[src/rtl/tomasulo_pkg.sv]
// ============================================================================
// Module   : tomasulo_pkg
// Brief    : Shared widths, function codes, RS entry layout and scheduler states.
// Revision : 1.0
// ============================================================================
`default_nettype none

package tomasulo_pkg;

    localparam int DATA_W = 8;
    localparam int TAG_W  = 3;

    localparam logic [3:0] FUNC_ADD = 4'b0000;
    localparam logic [3:0] FUNC_SUB = 4'b0001;

    typedef struct packed {
        logic              valid;
        logic [3:0]        func;
        logic [3:0]        rd;
        logic [TAG_W-1:0]  rob;
        logic              rdy1;
        logic [TAG_W-1:0]  tag1;
        logic [DATA_W-1:0] d1;
        logic              rdy2;
        logic [TAG_W-1:0]  tag2;
        logic [DATA_W-1:0] d2;
        logic [TAG_W-1:0]  age;
        logic              issued;
    } rs_entry_t;

    typedef enum logic [1:0] {
        IDLE  = 2'd0,
        ISSUE = 2'd1,
        WAIT  = 2'd2
    } sched_state_e;

endpackage

`default_nettype wire

[src/rtl/rs_age_select.sv]
// ============================================================================
// Module   : rs_age_select
// Brief    : Combinational picker returning the eligible entry with smallest age.
// Revision : 1.0
// ============================================================================
`default_nettype none

module rs_age_select
    import tomasulo_pkg::*;
#(
    parameter int N = 3
) (
    input  logic [N-1:0]       elig,
    input  logic [N*TAG_W-1:0] ages,
    output logic [TAG_W-1:0]   sel_idx,
    output logic               found
);

    logic [TAG_W-1:0] best;

    always_comb begin
        found   = 1'b0;
        sel_idx = '0;
        best    = '0;
        for (int i = 0; i < N; i++) begin
            if (elig[i] && (!found || ages[i*TAG_W +: TAG_W] < best)) begin
                found   = 1'b1;
                sel_idx = TAG_W'(i);
                best    = ages[i*TAG_W +: TAG_W];
            end
        end
    end

endmodule

`default_nettype wire

[src/rtl/add_rs_sched.sv]
// ============================================================================
// Module   : add_rs_sched
// Brief    : Add/sub reservation stations and issue scheduler for one exec unit.
//            ADD_SCHED_B2B_EN: issue straight from the last WAIT cycle.
// Revision : 1.0
// ============================================================================
`default_nettype none

module add_rs_sched
    import tomasulo_pkg::*;
#(
    parameter int RS_DEPTH = 3,
    parameter int EX_LAT   = 1
) (
    input  logic              clk,
    input  logic              rst_n,
    input  logic              alloc_valid,
    output logic              alloc_ready,
    input  logic [3:0]        alloc_func,
    input  logic [3:0]        alloc_rd,
    input  logic [TAG_W-1:0]  alloc_rob,
    input  logic              alloc_src1_rdy,
    input  logic              alloc_src2_rdy,
    input  logic [TAG_W-1:0]  alloc_src1_tag,
    input  logic [TAG_W-1:0]  alloc_src2_tag,
    input  logic [DATA_W-1:0] alloc_src1_data,
    input  logic [DATA_W-1:0] alloc_src2_data,
    input  logic              cdb_valid,
    input  logic [TAG_W-1:0]  cdb_tag,
    input  logic [DATA_W-1:0] cdb_data,
    output logic              ex_b,
    output logic [TAG_W-1:0]  ex_rs_index,
    output logic [DATA_W-1:0] ex_rs1_data,
    output logic [DATA_W-1:0] ex_rs2_data,
    output logic [3:0]        ex_func,
    output logic [3:0]        ex_rd,
    output logic [TAG_W-1:0]  ex_rob_ind,
    output logic              ex_busy,
    output logic [TAG_W-1:0]  add_count
);

    localparam int LAT_W = 4;

    rs_entry_t         ent_q [RS_DEPTH];
    rs_entry_t         ent_d [RS_DEPTH];
    sched_state_e      state_q, state_d;
    logic [LAT_W-1:0]  lat_q, lat_d;
    logic [TAG_W-1:0]  count_q, count_d;
    logic              ex_b_q, ex_b_d, ex_busy_q, ex_busy_d;
    logic [TAG_W-1:0]  ex_idx_q, ex_idx_d, ex_rob_q, ex_rob_d;
    logic [DATA_W-1:0] ex_d1_q, ex_d1_d, ex_d2_q, ex_d2_d;
    logic [3:0]        ex_func_q, ex_func_d, ex_rd_q, ex_rd_d;

    logic [RS_DEPTH-1:0]       elig;
    logic [RS_DEPTH*TAG_W-1:0] ages;
    logic [TAG_W-1:0]          sel_idx, alloc_idx, freed_age;
    logic                      found, alloc_fire, free_fire;

    for (genvar gi = 0; gi < RS_DEPTH; gi++) begin : g_pack
        assign elig[gi] = ent_q[gi].valid && ent_q[gi].rdy1 && ent_q[gi].rdy2 && !ent_q[gi].issued;
        assign ages[gi*TAG_W +: TAG_W] = ent_q[gi].age;
    end

    rs_age_select #(.N(RS_DEPTH)) u_sel (
        .elig    (elig),
        .ages    (ages),
        .sel_idx (sel_idx),
        .found   (found)
    );

    assign alloc_ready = (count_q < TAG_W'(RS_DEPTH));
    assign alloc_fire  = alloc_valid && alloc_ready;
    assign free_fire   = (state_q == WAIT) && (lat_q == LAT_W'(1));

    always_comb begin
        alloc_idx = '0;
        freed_age = '0;
        for (int i = RS_DEPTH - 1; i >= 0; i--) begin
            if (!ent_q[i].valid) alloc_idx = TAG_W'(i);
        end
        for (int i = 0; i < RS_DEPTH; i++) begin
            if (TAG_W'(i) == ex_idx_q) freed_age = ent_q[i].age;
        end
    end

    always_comb begin
        ent_d     = ent_q;
        state_d   = state_q;
        lat_d     = lat_q;
        count_d   = count_q;
        ex_b_d    = 1'b0;
        ex_busy_d = ex_busy_q;
        ex_idx_d  = ex_idx_q;
        ex_rob_d  = ex_rob_q;
        ex_d1_d   = ex_d1_q;
        ex_d2_d   = ex_d2_q;
        ex_func_d = ex_func_q;
        ex_rd_d   = ex_rd_q;

        case (state_q)
            IDLE: begin
                if (found) state_d = ISSUE;
            end
            ISSUE: begin
                ex_b_d    = 1'b1;
                ex_busy_d = 1'b1;
                lat_d     = LAT_W'(EX_LAT);
                ex_idx_d  = sel_idx;
                state_d   = WAIT;
                for (int i = 0; i < RS_DEPTH; i++) begin
                    if (TAG_W'(i) == sel_idx) begin
                        ex_rob_d        = ent_q[i].rob;
                        ex_d1_d         = ent_q[i].d1;
                        ex_d2_d         = ent_q[i].d2;
                        ex_func_d       = ent_q[i].func;
                        ex_rd_d         = ent_q[i].rd;
                        ent_d[i].issued = 1'b1;
                    end
                end
            end
            WAIT: begin
                if (free_fire) begin
                    ex_busy_d = 1'b0;
`ifdef ADD_SCHED_B2B_EN
                    state_d = found ? ISSUE : IDLE;
`else
                    state_d = IDLE;
`endif
                end else begin
                    lat_d = lat_q - LAT_W'(1);
                end
            end
            default: state_d = IDLE;
        endcase

        for (int i = 0; i < RS_DEPTH; i++) begin
            if (cdb_valid && ent_q[i].valid) begin
                if (!ent_q[i].rdy1 && ent_q[i].tag1 == cdb_tag) begin
                    ent_d[i].rdy1 = 1'b1;
                    ent_d[i].d1   = cdb_data;
                end
                if (!ent_q[i].rdy2 && ent_q[i].tag2 == cdb_tag) begin
                    ent_d[i].rdy2 = 1'b1;
                    ent_d[i].d2   = cdb_data;
                end
            end
            // Retiring entry leaves; younger entries close the age gap behind it.
            if (free_fire) begin
                if (TAG_W'(i) == ex_idx_q) begin
                    ent_d[i] = '0;
                end else if (ent_q[i].valid && ent_q[i].age > freed_age) begin
                    ent_d[i].age = ent_q[i].age - TAG_W'(1);
                end
            end
            if (alloc_fire && TAG_W'(i) == alloc_idx) begin
                ent_d[i].valid  = 1'b1;
                ent_d[i].func   = alloc_func;
                ent_d[i].rd     = alloc_rd;
                ent_d[i].rob    = alloc_rob;
                ent_d[i].tag1   = alloc_src1_tag;
                ent_d[i].tag2   = alloc_src2_tag;
                ent_d[i].rdy1   = alloc_src1_rdy || (cdb_valid && cdb_tag == alloc_src1_tag);
                ent_d[i].rdy2   = alloc_src2_rdy || (cdb_valid && cdb_tag == alloc_src2_tag);
                ent_d[i].d1     = alloc_src1_rdy ? alloc_src1_data : cdb_data;
                ent_d[i].d2     = alloc_src2_rdy ? alloc_src2_data : cdb_data;
                ent_d[i].age    = free_fire ? count_q - TAG_W'(1) : count_q;
                ent_d[i].issued = 1'b0;
            end
        end

        if (alloc_fire && !free_fire) begin
            count_d = count_q + TAG_W'(1);
        end else if (!alloc_fire && free_fire) begin
            count_d = count_q - TAG_W'(1);
        end
    end

    always_ff @(posedge clk or negedge rst_n) begin
        if (!rst_n) begin
            for (int i = 0; i < RS_DEPTH; i++) ent_q[i] <= '0;
            state_q   <= IDLE;
            lat_q     <= '0;
            count_q   <= '0;
            ex_b_q    <= 1'b0;
            ex_busy_q <= 1'b0;
            ex_idx_q  <= '0;
            ex_rob_q  <= '0;
            ex_d1_q   <= '0;
            ex_d2_q   <= '0;
            ex_func_q <= '0;
            ex_rd_q   <= '0;
        end else begin
            ent_q     <= ent_d;
            state_q   <= state_d;
            lat_q     <= lat_d;
            count_q   <= count_d;
            ex_b_q    <= ex_b_d;
            ex_busy_q <= ex_busy_d;
            ex_idx_q  <= ex_idx_d;
            ex_rob_q  <= ex_rob_d;
            ex_d1_q   <= ex_d1_d;
            ex_d2_q   <= ex_d2_d;
            ex_func_q <= ex_func_d;
            ex_rd_q   <= ex_rd_d;
        end
    end

    assign ex_b        = ex_b_q;
    assign ex_busy     = ex_busy_q;
    assign ex_rs_index = ex_idx_q;
    assign ex_rob_ind  = ex_rob_q;
    assign ex_rs1_data = ex_d1_q;
    assign ex_rs2_data = ex_d2_q;
    assign ex_func     = ex_func_q;
    assign ex_rd       = ex_rd_q;
    assign add_count   = count_q;

endmodule

`default_nettype wire

[config.mk]
export PLATFORM = ihp-sg13g2
export DESIGN_NAME = add_rs_sched
export DESIGN_NICKNAME = d
export VERILOG_FILES = /design/src/rtl/tomasulo_pkg.sv /design/src/rtl/rs_age_select.sv /design/src/rtl/add_rs_sched.sv
export SDC_FILE = /design/constraint.sdc
export NUM_CORES = 1
export LEC_CHECK = 0
export BUFFER_PORTS_ARGS = -buffer_cell sg13g2_buf_2
export CAP_MARGIN = 20
export CORE_MARGIN = 30
export CORE_UTILIZATION = 57
export DETAILED_ROUTE_END_ITERATION = 16
export GPL_TIMING_DRIVEN = 0
export PLACE_DENSITY = 0.85
export SYNTH_ARGS = -nofsm -noshare
export SYNTH_HDL_FRONTEND = slang
export SYNTH_HIERARCHICAL = 1
export SYNTH_SLANG_ARGS = --single-unit
[constraint.sdc]
create_clock -name clk -period 6.64 [get_ports clk]
set_clock_uncertainty 0.1 [all_clocks]
set_input_delay 1.66 -clock clk [delete_from_list [all_inputs] [get_ports clk]]
set_output_delay 1.66 -clock clk [all_outputs]
set_load 0.01 [all_outputs]
# Yosys cells after proc, flatten, opt, wreduce, memory -nomap -nowiden
# Index checks and enable logic that the tools add are counted.
word_totals:
  register_bits: 161
  input_bits: 50
  output_inout_bits: 36
  word_cells: 240
classes:
  add_sub_neg: 6
  magnitude_cmp: 6
  n_eq_ne: 20
  mux: 86
  reduce_logical: 75
op_table:
  columns: ["op", "count"]
  rows:
  - ["2-to-1 mux 40 bit", 6]
  - ["2-to-1 mux 8 bit", 17]
  - ["2-to-1 mux 36 bit", 3]
  - ["2-to-1 mux 3 bit", 18]
  - ["logical AND 1 bit", 32]
  - ["2-to-1 mux 4 bit", 7]
  - ["2-to-1 mux 9 bit", 3]
  - ["== test 3 bit", 8]
  - ["2-to-1 mux 1 bit", 24]
  - ["AND reduction 2 bit", 10]
  - ["nonzero test 2 bit", 8]
  - ["logical NOT 1 bit", 13]
  - ["nonzero test 3 bit", 4]
  - ["subtractor 3 x 1 -> 3 bit, second input constant", 4]
  - ["2-to-1 mux 2 bit", 5]
  - ["== test 1 x 3 -> 1 bit, first input constant", 3]
  - ["== test 2 x 3 -> 1 bit, first input constant", 3]
  - ["greater-than comparator 3 bit", 3]
  - ["logical NOT 3 bit", 3]
  - ["case mux 4 bit (2 select lines)", 1]
  - ["less-than comparator 3 bit", 2]
  - ["!= test 2 bit, second input constant", 3]
  - ["case mux 2 bit (3 select lines)", 1]
  - ["== test 4 x 1 -> 1 bit, second input constant", 1]
  - ["other kinds (8)", 11]

# Logic depth before layout (Yosys ltp)
# Gate-level depths: netlist (run 1).
logic_depth:
  depth_word: 18
  mapped_depth: 15
  mapped_depth_nobuf: 13

# Modules after synthesis
# The synthesis (run 1) kept the hierarchy.
by_module_without_submodules:
  columns: ["mod", "n_inst", "cells_each", "area_per_inst_um2", "seq_area_each_um2"]
  rows:
  - ["add_rs_sched", 1, 897, 15532.8, 7887.2]
  - ["rs_age_select", 1, 44, 469.9, 0.0]

# Worst setup path after synthesis (run 1)
# OpenSTA, ideal clock, no wires.
synth_timing:
  path_kind: "input port to flip-flop"
  start: "input port cdb_tag[1]"
  end: "register ent_q[100] (netlist bit)"
  setup_ps: 118
  arrival_time_ps: 2577
  t_required_ps: 6422
  setup_slack_ps: 3845
  stages: 8
  path_buffers: 2
  cell_sequence: "buf_4 xor2_1 nor4_1 nor2b_1 buf_2 mux2_1 a22oi_1 inv_1"
synth_lines:
  columns: ["element", "line_no", "rtl"]
  rows:
  - ["from (decl)", "add_rs_sched.sv:29", "input logic [TAG_W-1:0] cdb_tag,"]
  - ["to (signal assigned)", "add_rs_sched.sv:193", "ent_q <= ent_d;"]
  - ["to (decl)", "add_rs_sched.sv:44", "rs_entry_t ent_q [RS_DEPTH];"]

==> reports/metrics.csv, run 1 <==
stage,metric,value,unit
outcome,status,"finished, violations left",
outcome,violations,max-fanout violations,
yosys,yosysUniqueCellTypes,37,
yosys,synth_top_cell_by_area,dfrbpq_1,
clock_network,numCtsBuffers,49,
timing,final_hold_viol_count,0,
clock_network,clk_pin_slew,0.03,ns
detailed_routing,drc,0,
placed_design,hpwl,29.2,mm
finish,area_growth_syn_to_layout,17.1,%
global_routing,grt_pass1_vias,7886,
global_routing,grt_use_metal4,0.00865,
finish,antenna_cells,0,
floorplanning,die_x,228,microns
pwr,p_leak,0.710,uW
clock_network,cts_tree,done,
floorplanning,tapCellCount,0,
detailed_routing,routed_wirelength,39.5,mm
yosys,postSynthCellCount,941,
floorplanning,dieHeight,228,microns
yosys,synth-simple-area-share,0.114,
yosys,synthXorXnorAreaFrac,0.0290,
timing,max_slew_margin,0.847,
clock_network,ctsResizeCount,0,
timing,max_slew.worst_pin.slew,0.384,ns
timing,tns,0,ns
yosys,synth.area.mux_share,0.117,
pwr,pwr_density_cell,246,nW/um^2
yosys,synth_top_area_share,0.493,
floorplanning,start_util,0.576,
finish,drive_gt1_frac,0.164,
timing,worst_slack,3.46,ns
clock_network,clock-sinks,161,
critical_path,critPathMaxStageDelay,0.22,ns
pwr,power,4610,uW
placed_design,io_buffers,72,
critical_path,cp-end-kind,register,
finish,final_cells,1142,
global_routing,grt_overflow,0,
yosys,ys.flop_type,dfrbpq_1,
yosys,ys.warnings.count,4,
clock_network,clk_latency,0.37,ns
detailed_routing,first_pass_iters,4,
detailed_routing,wl_per_cell,34.6,microns
critical_path,crit_fanout,8,
floorplanning,coreArea,27800,sq um
timing,maxSlewViolCount,0,
yosys,synth_comb_area_leader,compound AO/OA/AOI/OAI gates,
clock_network,cts_max_path_buffers,3,
min_path,hold_class,reg2reg,
finish,seq_area,7890,sq um
detailed_routing,postRouteAntennaNets,0,
global_routing,grtUsageTotal,0.100,
clock_network,cts-htree-levels,5,
clock_network,cts_hold_buf,0,
timing,finalCritPeriodShare,0.479,
yosys,synth_compound_area_frac,0.150,
finish,fill_cells,1256,
global_routing,grt_start_max_net_pins,17,
yosys,syn_avg_cell_area,17.0,sq um
detailed_routing,drt-vias-per-instance,7.15,
finish,multi_input_area,6570,sq um
finish,nets,1193,
yosys,syn_area,16000,sq um
pwr,irDropWorstVdd,4.25,mV
placed_design,dpl_worst_slack,3.19,ns
floorplanning,ios,86,
job,drv_cap,0,
timing,max_freq,315,MHz
critical_path,crit_buf_inv,8,
detailed_routing,vias,8170,
critical_path,crit_slowest_cell,buf_1,
yosys,syn_nets,991,
critical_path,crit_chain,"buf_2, nand2b_2, nor4_1, buf_4, buf_1, a21oi_1, buf_4, buf_1, buf_4, buf_1, a22oi_1, inv_1",
critical_path,worst-endpoint-required,6.79,ns
global_routing,metal3_usage,0.153,
timing,finalCriticalPeriod,3.18,ns
yosys,synth_area_leaders,"dfrbpq_1 (49%), mux2_1 (12%), a22oi_1 (7.0%)",
global_routing,grt_util_metal2,0.250,
floorplanning,num_rows,44,
timing,setup_viol,0,
yosys,synth-seq-cells,161,
global_routing,grt_most_used_layer,Metal2,
clock_network,cts_root_buf,buf_8,
critical_path,path_delay_family,buffers and inverters,
clock_network,postCtsSetupBuffers,0,
floorplanning,die_area,51800,sq um
critical_path,arrival,3.33,ns
critical_path,start_kind,primary input,
critical_path,crit_type,in2reg,
global_routing,grt_pass1_wl,58.5,mm
timing,drv_fanout,1,
placed_design,placed_cells,1092,
timing,grt_setup_unrepaired,false,
timing,hold_ws,0.202,ns
yosys,ys_seq_area_frac,0.493,
placed_design,place.gp.congestion,0.512,
global_routing,antenna_found_initial,0,
detailed_routing,drtIter0Drc,755,
[report_power, final]
group,switching (uW),internal (uW)
combinational,813,647
clock,329,714
sequential,176,1930
total,1320,3290
[final cells by class]
type | count | area share
inverter | 124 | 0.0361
clock inverter | 1 | 0.000290
clock buffer | 49 | 0.0803
tie | 1 | 0.000387
sequential | 161 | 0.421
multi-input combinational | 572 | 0.350
buffer | 83 | 0.0463
timing repair buffer | 151 | 0.0654
[cell families (layout without fill, tap and decap cells)]
family	after synthesis	count (layout)
muxes	103	103
AOI/OAI and AO/OA	236	236
buffers and inverters	207	408
and+or+nand+nor	201	201
DFF	161	161
xor gates and xnor gates	32	32
other	1	1
[cells in the final DEF, fill, tap and decap left out, types with 6 or more instances in the layout]
cell      instances
dfrbpq_1        161
inv_1           124
buf_1           114
mux2_1          103
a22oi_1         103
buf_2            94
o21ai_1          71
nand2_1          51
nor2b_1          46
a21oi_1          45
buf_8            37
buf_4            22
nor2_1           20
nor3_1           20
xor2_1           19
buf_16           16
xnor2_1          13
nand2b_1         10
and2_1            8
nor4_1            8
nand3_1           8
a221oi_1          7
a21o_1            6
[flip-flops by register name (all words and copies together), names as in the netlist]
name / flops
lat_q: 4
state_q: 2
ex_b: 1
ex_rob_ind: 3
ex_func: 4
ex_rs1_data: 8
ex_rs_index: 3
ent_q: 111
ages: 9
ex_busy: 1
add_count: 3
ex_rd: 4
ex_rs2_data: 8
[worst register-to-register path: stages, from the launching register on]
cell and delay [ns]:
dfrbpq_1 0.19, buf_8 0.08, buf_1 0.19, and4_1 0.22
inv_1 0.08, a21o_2 0.16, nor2b_1 0.09, a221oi_1 0.10
nor3_1 0.33, inv_1 0.08, nor3_1 0.11, buf_1 0.16
buf_1 0.22, buf_1 0.19, buf_1 0.26, nor2b_1 0.08
a21oi_1 0.09, o21ai_1 0.11, mux2_1 0.15
[Yosys cell counts (13+ instances only)]
library cell  number
nor2b_1           46
xor2_1            19
inv_1            123
nor2_1            20
nand2_1           51
xnor2_1           13
mux2_1           103
a22oi_1          103
dfrbpq_1         161
buf_1             35
a21oi_1           45
buf_2             22
nor3_1            20
buf_4             22
o21ai_1           71
[layer usage]
layer	vias up	routed length (microns)
Metal5	-	88
Metal4	12	3540
Metal3	548	17200
Metal2	3867	18700
Metal1	3743	-
[final timing paths]
check | from | endpoint | slack, ns | cells after the start
setup / recovery | alloc_valid | ent_q[63] | 3.46 | 12
hold / removal | ent_q[108] | ent_q[108] | 0.20 | 2
setup reg to reg | ent_q[79] | ex_rob_ind[0] | 3.54 | 18
hold reg to reg | ent_q[108] | ent_q[108] | 0.20 | 2
max in group asynchronous | rst_n | ent_q[29] | 4.07 | 5
min in group asynchronous | rst_n | ent_q[92] | 1.59 | 2
[through the flow]
stage | cell area, sq um | util
after floorplan | 16000 | -
after global placement | 16700 | 0.600
after detailed placement | 17200 | 0.620
after CTS | 18700 | 0.675
after global routing | 18700 | 0.675
final | 18700 | 0.675
No activity file was read; power rests on OpenSTA's default activity.
==> run 2, diff against run 1 <==
==> constraint.sdc (replaced) <==
create_clock -name clk -period 3.16 [get_ports clk]
set_clock_uncertainty 0.1 [all_clocks]
set_input_delay 0.79 -clock clk [delete_from_list [all_inputs] [get_ports clk]]
set_output_delay 0.79 -clock clk [all_outputs]
set_load 0.01 [all_outputs]
==> reports/metrics.csv, run 2 (synthesized netlist as in run 1, its figures left out) <==
stage,metric,value,unit,change
timing,max_slew_margin,0.849,,+0.00262
pwr,irDropWorstVdd,8.92,mV,+110%
clock_network,cts_root_buf,buf_8,,
timing,final_hold_viol_count,0,,unchanged
finish,regMostFlops,ent_q,,
finish,drive_gt1_frac,0.165,,+0.000876
critical_path,crit_fanout,8,,unchanged
timing,grt_setup_unrepaired,false,,
floorplanning,dieHeight,228,microns,unchanged
global_routing,grt_overflow,0,,unchanged
placed_design,place.gp.congestion,0.512,,unchanged
timing,drv_fanout,1,,unchanged
placed_design,hpwl,29.2,mm,unchanged
clock_network,cts_tree,done,,
clock_network,postCtsSetupBuffers,0,,unchanged
detailed_routing,postRouteAntennaNets,0,,unchanged
detailed_routing,vias,8169,,-0.012%
critical_path,critPathMaxStageDelay,0.25,ns,+0.03 ns
clock_network,clk_pin_slew,0.03,ns,about the same
critical_path,arrival,3.16,ns,-0.17 ns
timing,hold_ws,0.201,ns,-0.000534 ns
placed_design,io_buffers,72,,unchanged
timing,max_slew.worst_pin.slew,0.378,ns,-0.00657 ns
timing,setup_viol,0,,unchanged
floorplanning,start_util,0.576,,unchanged
finish,area_growth_syn_to_layout,17.1,%,about the same
global_routing,grt_pass1_vias,7886,,unchanged
detailed_routing,wl_per_cell,34.6,microns,+0.11%
job,drv_cap,0,,unchanged
detailed_routing,wl_metal4,3.46,mm,-2.3%
critical_path,worst-endpoint-required,3.31,ns,-3.48 ns
finish,largest_register_ffs,111,,unchanged
placed_design,placed_cells,1092,,unchanged
clock_network,cts-htree-levels,5,,unchanged
global_routing,grtUsageTotal,0.100,,unchanged
finish,final_common_cell,dfrbpq_1,,
global_routing,grt_pass1_wl,58.5,mm,unchanged
clock_network,numCtsBuffers,49,,unchanged
detailed_routing,routed_wirelength,39.6,mm,+0.11%
global_routing,antenna_found_initial,0,,unchanged
clock_network,cts_max_path_buffers,3,,unchanged
floorplanning,num_rows,44,,unchanged
critical_path,cp-end-kind,register,,
floorplanning,tapCellCount,0,,unchanged
global_routing,grt_start_max_net_pins,17,,unchanged
outcome,status,"finished, violations left",,
floorplanning,die_area,51800,sq um,unchanged
min_path,hold_class,reg2reg,,
detailed_routing,wl_metal3,17.2,mm,about the same
clock_network,clock-sinks,161,,unchanged
timing,tns,0,ns,unchanged
pwr,pwr_density_cell,517,nW/um^2,+110%
floorplanning,coreArea,27800,sq um,unchanged
critical_path,start_kind,register,,
detailed_routing,wl_metal2,18.8,mm,+0.48%
finish,final_cells,1142,,unchanged
critical_path,crit_top_cell,buf_1,,
outcome,violations,max-fanout violations,,
timing,finalCritPeriodShare,0.952,,
floorplanning,die_x,228,microns,unchanged
floorplanning,ios,86,,unchanged
finish,nets,1193,,unchanged
critical_path,crit_chain,"buf_8, buf_1, and4_1, inv_1, a21o_2, a21oi_2, mux2_1, or3_1, nor3_1, buf_1, buf_1, buf_1, buf_1, nor2b_1, a21oi_1, o21ai_1, mux2_1",,
timing,finalCriticalPeriod,3.01,ns,
detailed_routing,drc,0,,unchanged
detailed_routing,first_pass_iters,5,,+1
timing,max_freq,333,MHz,
detailed_routing,drt-vias-per-instance,7.15,,about the same
detailed_routing,drtIter0Drc,717,,-5.0%
clock_network,clk_latency,0.37,ns,about the same
critical_path,crit_slowest_cell,buf_1,,
timing,maxSlewViolCount,0,,unchanged
finish,final_cell_mix,"dfrbpq_1 (161), inv_1 (124), buf_1 (114), mux2_1 (103), a22oi_1 (103)",,
critical_path,crit_type,reg2reg,,
pwr,p_leak,0.710,uW,about the same
finish,antenna_cells,0,,unchanged
==> run 2: cell count changes in the layout (fill, tap and decap cells not counted) <==
cell,delta
nor3_1,-1
nor3_2,+1
==> run 2: path summary, 6_finish.rpt <==
| kind | start | end | slack [ns] | cells past startpoint |
|---|---|---|---|---|
| max | ent_q[79] | ex_rob_ind[0] | 0.15 | 17 |
| min | ent_q[72] | ent_q[72] | 0.20 | 2 |
| max reg2reg | ent_q[79] | ex_rob_ind[0] | 0.15 | 17 |
| min reg2reg | ent_q[72] | ent_q[72] | 0.20 | 2 |
| max in group asynchronous | rst_n | ent_q[29] | 1.46 | 5 |
| min in group asynchronous | rst_n | ent_q[92] | 0.72 | 2 |
==> run 2: worst max-delay path, delay by kind of cell (launching register included) <==
| family | cells | cell delay [ns] |
|---|---|---|
| compound gates | 4 | 0.44 |
| flops | 1 | 0.19 |
| mux | 2 | 0.33 |
| buf+inv | 7 | 1.18 |
| simple gates | 4 | 0.65 |
==> run 2: final cells by class <==
cell class | instances | area, sq um
plain buffers | 83 | 867
clock buffers | 49 | 1500
clock inverters | 1 | 5.44
flip-flops and latches | 161 | 7890
repair buffers | 151 | 1230
inverters | 124 | 677
multi-input cells | 572 | 6580
fillers | 1255 | 9030
tie cells | 1 | 7.26
==> run 2: where the power goes <==
group	switching [uW]	internal [uW]
Sequential	371	4060
Combinational	1710	1360
Clock	693	1500
Total	2770	6920
==> run 2: timing repair <==
item | CTS | global route
setup endpoints to repair | 0 | 15
gates resized for setup | 0 | 1
hold buffers | 0 | 0
==> run 2: per-stage QoR <==
stage | setup WS [ns] | utilization | total power [uW] | cell area, sq um
after floorplan | 1.07 | - | 6370 | 16000
after global placement | 0.0840 | 0.600 | 7110 | 16700
after detailed placement | 0.175 | 0.620 | 7370 | 17200
after CTS | 0.153 | 0.675 | 9620 | 18700
after global routing | 0.0134 | 0.675 | 10100 | 18800
final | 0.152 | 0.675 | 9690 | 18800
==> run 2: routing by layer <==
layer,share of wire,vias to the layer above,track usage
Metal1,-,3742,-
Metal2,0.48,3895,0.250
Metal3,0.43,521,0.153
Metal4,0.088,11,0.00865
Metal5,0.0032,-,0
==> run 3, diff against run 2 <==
--- a/config.mk
+++ b/config.mk
@@ -5,14 +5,13 @@
 export SDC_FILE = /design/constraint.sdc
 export NUM_CORES = 1
 export LEC_CHECK = 0
-export BUFFER_PORTS_ARGS = -buffer_cell sg13g2_buf_2
 export CAP_MARGIN = 20
 export CORE_MARGIN = 30
 export CORE_UTILIZATION = 57
 export DETAILED_ROUTE_END_ITERATION = 16
+export DONT_BUFFER_PORTS = 1
 export GPL_TIMING_DRIVEN = 0
-export PLACE_DENSITY = 0.85
+export PLACE_DENSITY = 0.81
 export SYNTH_ARGS = -nofsm -noshare
 export SYNTH_HDL_FRONTEND = slang
-export SYNTH_HIERARCHICAL = 1
 export SYNTH_SLANG_ARGS = --single-unit
==> reports/metrics.csv, run 3 <==
stage,metric,value,unit,change
min_path,min_to,ent_q[115],,
yosys,syn_avg_cell_area,16.3,sq um,-4.5%
detailed_routing,wl_per_cell,36.3,microns,+4.7%
yosys,synth_top_cell_by_area,dfrbpq_1,,
floorplanning,start_util,0.579,,+0.00262
pwr,sw_frac_of_total,0.295,,+0.00858
timing,final_hold_viol_count,0,,unchanged
detailed_routing,drt-vias-per-instance,7.38,,+3.2%
timing,maxSlewViolCount,0,,unchanged
finish,final_cells,1156,,+1.2%
detailed_routing,first_pass_iters,5,,unchanged
critical_path,worst-endpoint-required,3.30,ns,about the same
min_path,hold_path_depth,2,,unchanged
min_path,hp-start,ent_q[115],,
finish,postLayoutCellArea,18900,sq um,+0.67%
floorplanning,die_area,53800,sq um,+4.0%
clock_network,clk_latency,0.37,ns,about the same
timing,max_freq,419,MHz,+26%
global_routing,grt_start_max_net_pins,161,,+144
timing,grt_setup_unrepaired,false,,
pwr,switchingPower,2830,uW,+2.2%
clock_network,cts-htree-levels,5,,unchanged
finish,area_growth_syn_to_layout,11.9,%,
placed_design,io_buffers,0,,-100%
finish,drive_gt1_frac,0.0874,,-0.0773
detailed_routing,wl_metal4,3.59,mm,+3.7%
job,drv_cap,0,,unchanged
global_routing,grt_pass1_vias,8175,,+3.7%
yosys,synth-seq-cells,160,,-0.62%
detailed_routing,postRouteAntennaNets,0,,unchanged
critical_path,worst_r2r_endpoint,ex_func[2],,
placed_design,dpl_worst_slack,0.620,ns,+0.445 ns
yosys,yosysUniqueCellTypes,32,,-14%
finish,fill_cells,1399,,+11%
global_routing,grt_pass1_wl,61.8,mm,+5.6%
yosys,syn_area,16900,sq um,+5.4%
clock_network,cts_tree,done,,
timing,finalCritPeriodShare,0.755,,-0.197
finish,antenna_cells,0,,unchanged
finish,final_cell_mix,"dfrbpq_1 (160), buf_1 (131), a22oi_1 (113), inv_1 (100), mux2_1 (96)",,
critical_path,arrival,2.53,ns,-0.63 ns
timing,max_slew_margin,0.870,,+0.0207
pwr,p_leak,0.775,uW,+9.2%
critical_path,cp-end-kind,register,,
timing,worst_slack,0.774,ns,+0.622 ns
pwr,power_frac_clock,0.227,,about the same
placed_design,place.gp.congestion,0.501,,-2.2%
finish,largest_register_ffs,111,,unchanged
pwr,irDropWorstVdd,5.41,mV,-39%
placed_design,dpl_cell_area,17400,sq um,+0.80%
critical_path,crit_fanout,8,,unchanged
placed_design,hpwl,31.6,mm,+8.3%
yosys,postSynthCellCount,1038,,+10%
clock_network,cts_root_buf,buf_8,,
detailed_routing,top_layer,Metal5,,
floorplanning,dieHeight,232,microns,+2.0%
detailed_routing,wl_metal2,19.2,mm,+1.9%
timing,tns,0,ns,unchanged
detailed_routing,routed_wirelength,41.9,mm,+6.0%
pwr,pwr_density_cell,509,nW/um^2,-1.4%
clock_network,clock-sinks,160,,-0.62%
floorplanning,ios,86,,unchanged
critical_path,ff2ff_path_depth,14,,-3
clock_network,numCtsBuffers,49,,unchanged
detailed_routing,vias,8537,,+4.5%
yosys,yosys.cell_count.top_type,dfrbpq_1,,
clock_network,cts_hold_buf,0,,unchanged
outcome,violations,max-fanout violations,,
timing,finalCriticalPeriod,2.39,ns,-0.622 ns
critical_path,r2r_start,ages[4],,
yosys,ys_seq_area_frac,0.465,,-0.0281
floorplanning,tapCellCount,0,,unchanged
outcome,status,"finished, violations left",,
placed_design,placed_cells,1107,,+1.4%
floorplanning,num_rows,45,,+2.3%
yosys,ys.warnings.count,1,,-3
critical_path,start_kind,register,,
detailed_routing,drtIter0Drc,698,,-2.6%
yosys,ys_top_cells_by_count,"dfrbpq_1 (160), a22oi_1 (113), inv_1 (100)",,
clock_network,ctsResizeCount,0,,unchanged
pwr,combPwrFrac,0.318,,about the same
finish,nets,1208,,+1.3%
detailed_routing,wl_metal3,19.1,mm,+11%
global_routing,grtUsageTotal,0.101,,+0.000622
pwr,p_int,6780,uW,-2.0%
finish,final_common_cell,dfrbpq_1,,
finish,utilization,0.648,,-0.0273
pwr,power_frac_seq,0.455,,-0.002
clock_network,postCtsSetupBuffers,0,,unchanged
timing,setup_viol,0,,unchanged
critical_path,r2r_setup_slack,0.77,ns,+0.62 ns
detailed_routing,drc,0,,unchanged
finish,regMostFlops,ent_q,,
global_routing,grt_overflow,0,,unchanged
clock_network,cts_max_path_buffers,3,,unchanged
clock_network,clk_pin_slew,0.03,ns,about the same
floorplanning,die_x,232,microns,+2.0%
yosys,synth_area_leaders,"dfrbpq_1 (46%), mux2_1 (10%), a22oi_1 (7.3%)",,
critical_path,crit_type,reg2reg,,
timing,max_slew.worst_pin.slew,0.326,ns,-0.0519 ns
yosys,syn_nets,1088,,+9.8%
floorplanning,coreArea,29100,sq um,+4.9%
yosys,ys.flop_type,dfrbpq_1,,
global_routing,antenna_found_initial,0,,unchanged
yosys,synth_top_area_share,0.465,,-0.0281
timing,drv_fanout,1,,unchanged
min_path,hold_class,reg2reg,,
run 3: changes by cell type in the layout (fill, tap and decap cells not counted), sizes merged, moves of 11 or more:
cell	change
a221oi	+11
nor2b	-26
nand3	+22
nand4	+27
inv	-25
nand2	+39
buf	-55
and2	+38
a21oi	-22
run 3: routing by layer:
metal | track usage | up-vias
Metal4 | 0.00602 | 7
Metal1 | - | 3993
Metal2 | 0.241 | 4058
Metal5 | 0.000319 | -
Metal3 | 0.164 | 479
run 3: power by group through the flow:
stage / Sequential [uW] / Clock, uW / Combinational (uW)
after floorplan: 4230 / 0 / 2150
after global placement: 4390 / 0 / 2690
after detailed placement: 4410 / 0 / 2970
after CTS: 4390 / 2180 / 2990
after global routing: 4460 / 2260 / 3300
final: 4380 / 2180 / 3060
run 3: kinds of logic after synthesis:
| group | share of synthesized area |
|---|---|
| other | 0.000430 |
| buffers and inverters | 0.0966 |
| flip-flops | 0.465 |
| multiplexers | 0.103 |
| AND/OR/NAND/NOR | 0.161 |
| AO/OA/AOI/OAI | 0.151 |
| XOR/XNOR | 0.0232 |
run 3: worst max-delay path, stage by stage (launching register included):
cell      delay [ns]
dfrbpq_1        0.18
buf_8           0.08
buf_1           0.14
nand2b_2        0.15
a21o_1          0.12
a221oi_1        0.17
buf_4           0.15
buf_1           0.19
a22oi_1         0.14
o21ai_1         0.13
buf_4           0.17
buf_8           0.09
buf_1           0.19
nand4_1         0.19
nand3b_1        0.07
run 3: through the flow:
step	total power (uW)	hold WS, ns
floorplan	6380	0.172
global placement	7080	0.182
detailed placement	7380	0.189
CTS	9560	0.197
global route	10000	0.214
finish	9620	0.195
run 3: worst max path at each step:
stage | startpoint | to | slack (ns) | depth (start not counted)
2_1_floorplan | cdb_tag[1] | ent_q[100] | 1.07 | 8
3_3_place_gp | cdb_tag[0] | ent_q[50] | 0.78 | 8
3_5_place_dp | alloc_valid | ent_q[17] | 0.62 | 11
4_1_cts | ages[4] | ex_rs1_data[5] | 0.82 | 13
5_1_grt | ages[4] | ex_func[2] | 0.69 | 14
6_report | ages[4] | ex_func[2] | 0.77 | 14
run 3: cell type report:
type	count	area (sq um)	area share
clock buffers	49	1500	0.0797
plain buffers	110	1090	0.0575
flip-flops and latches	160	7840	0.415
multi-input cells	667	7400	0.392
inverters	100	544	0.0288
tie cells	1	7.26	0.000385
repair buffers	69	501	0.0265
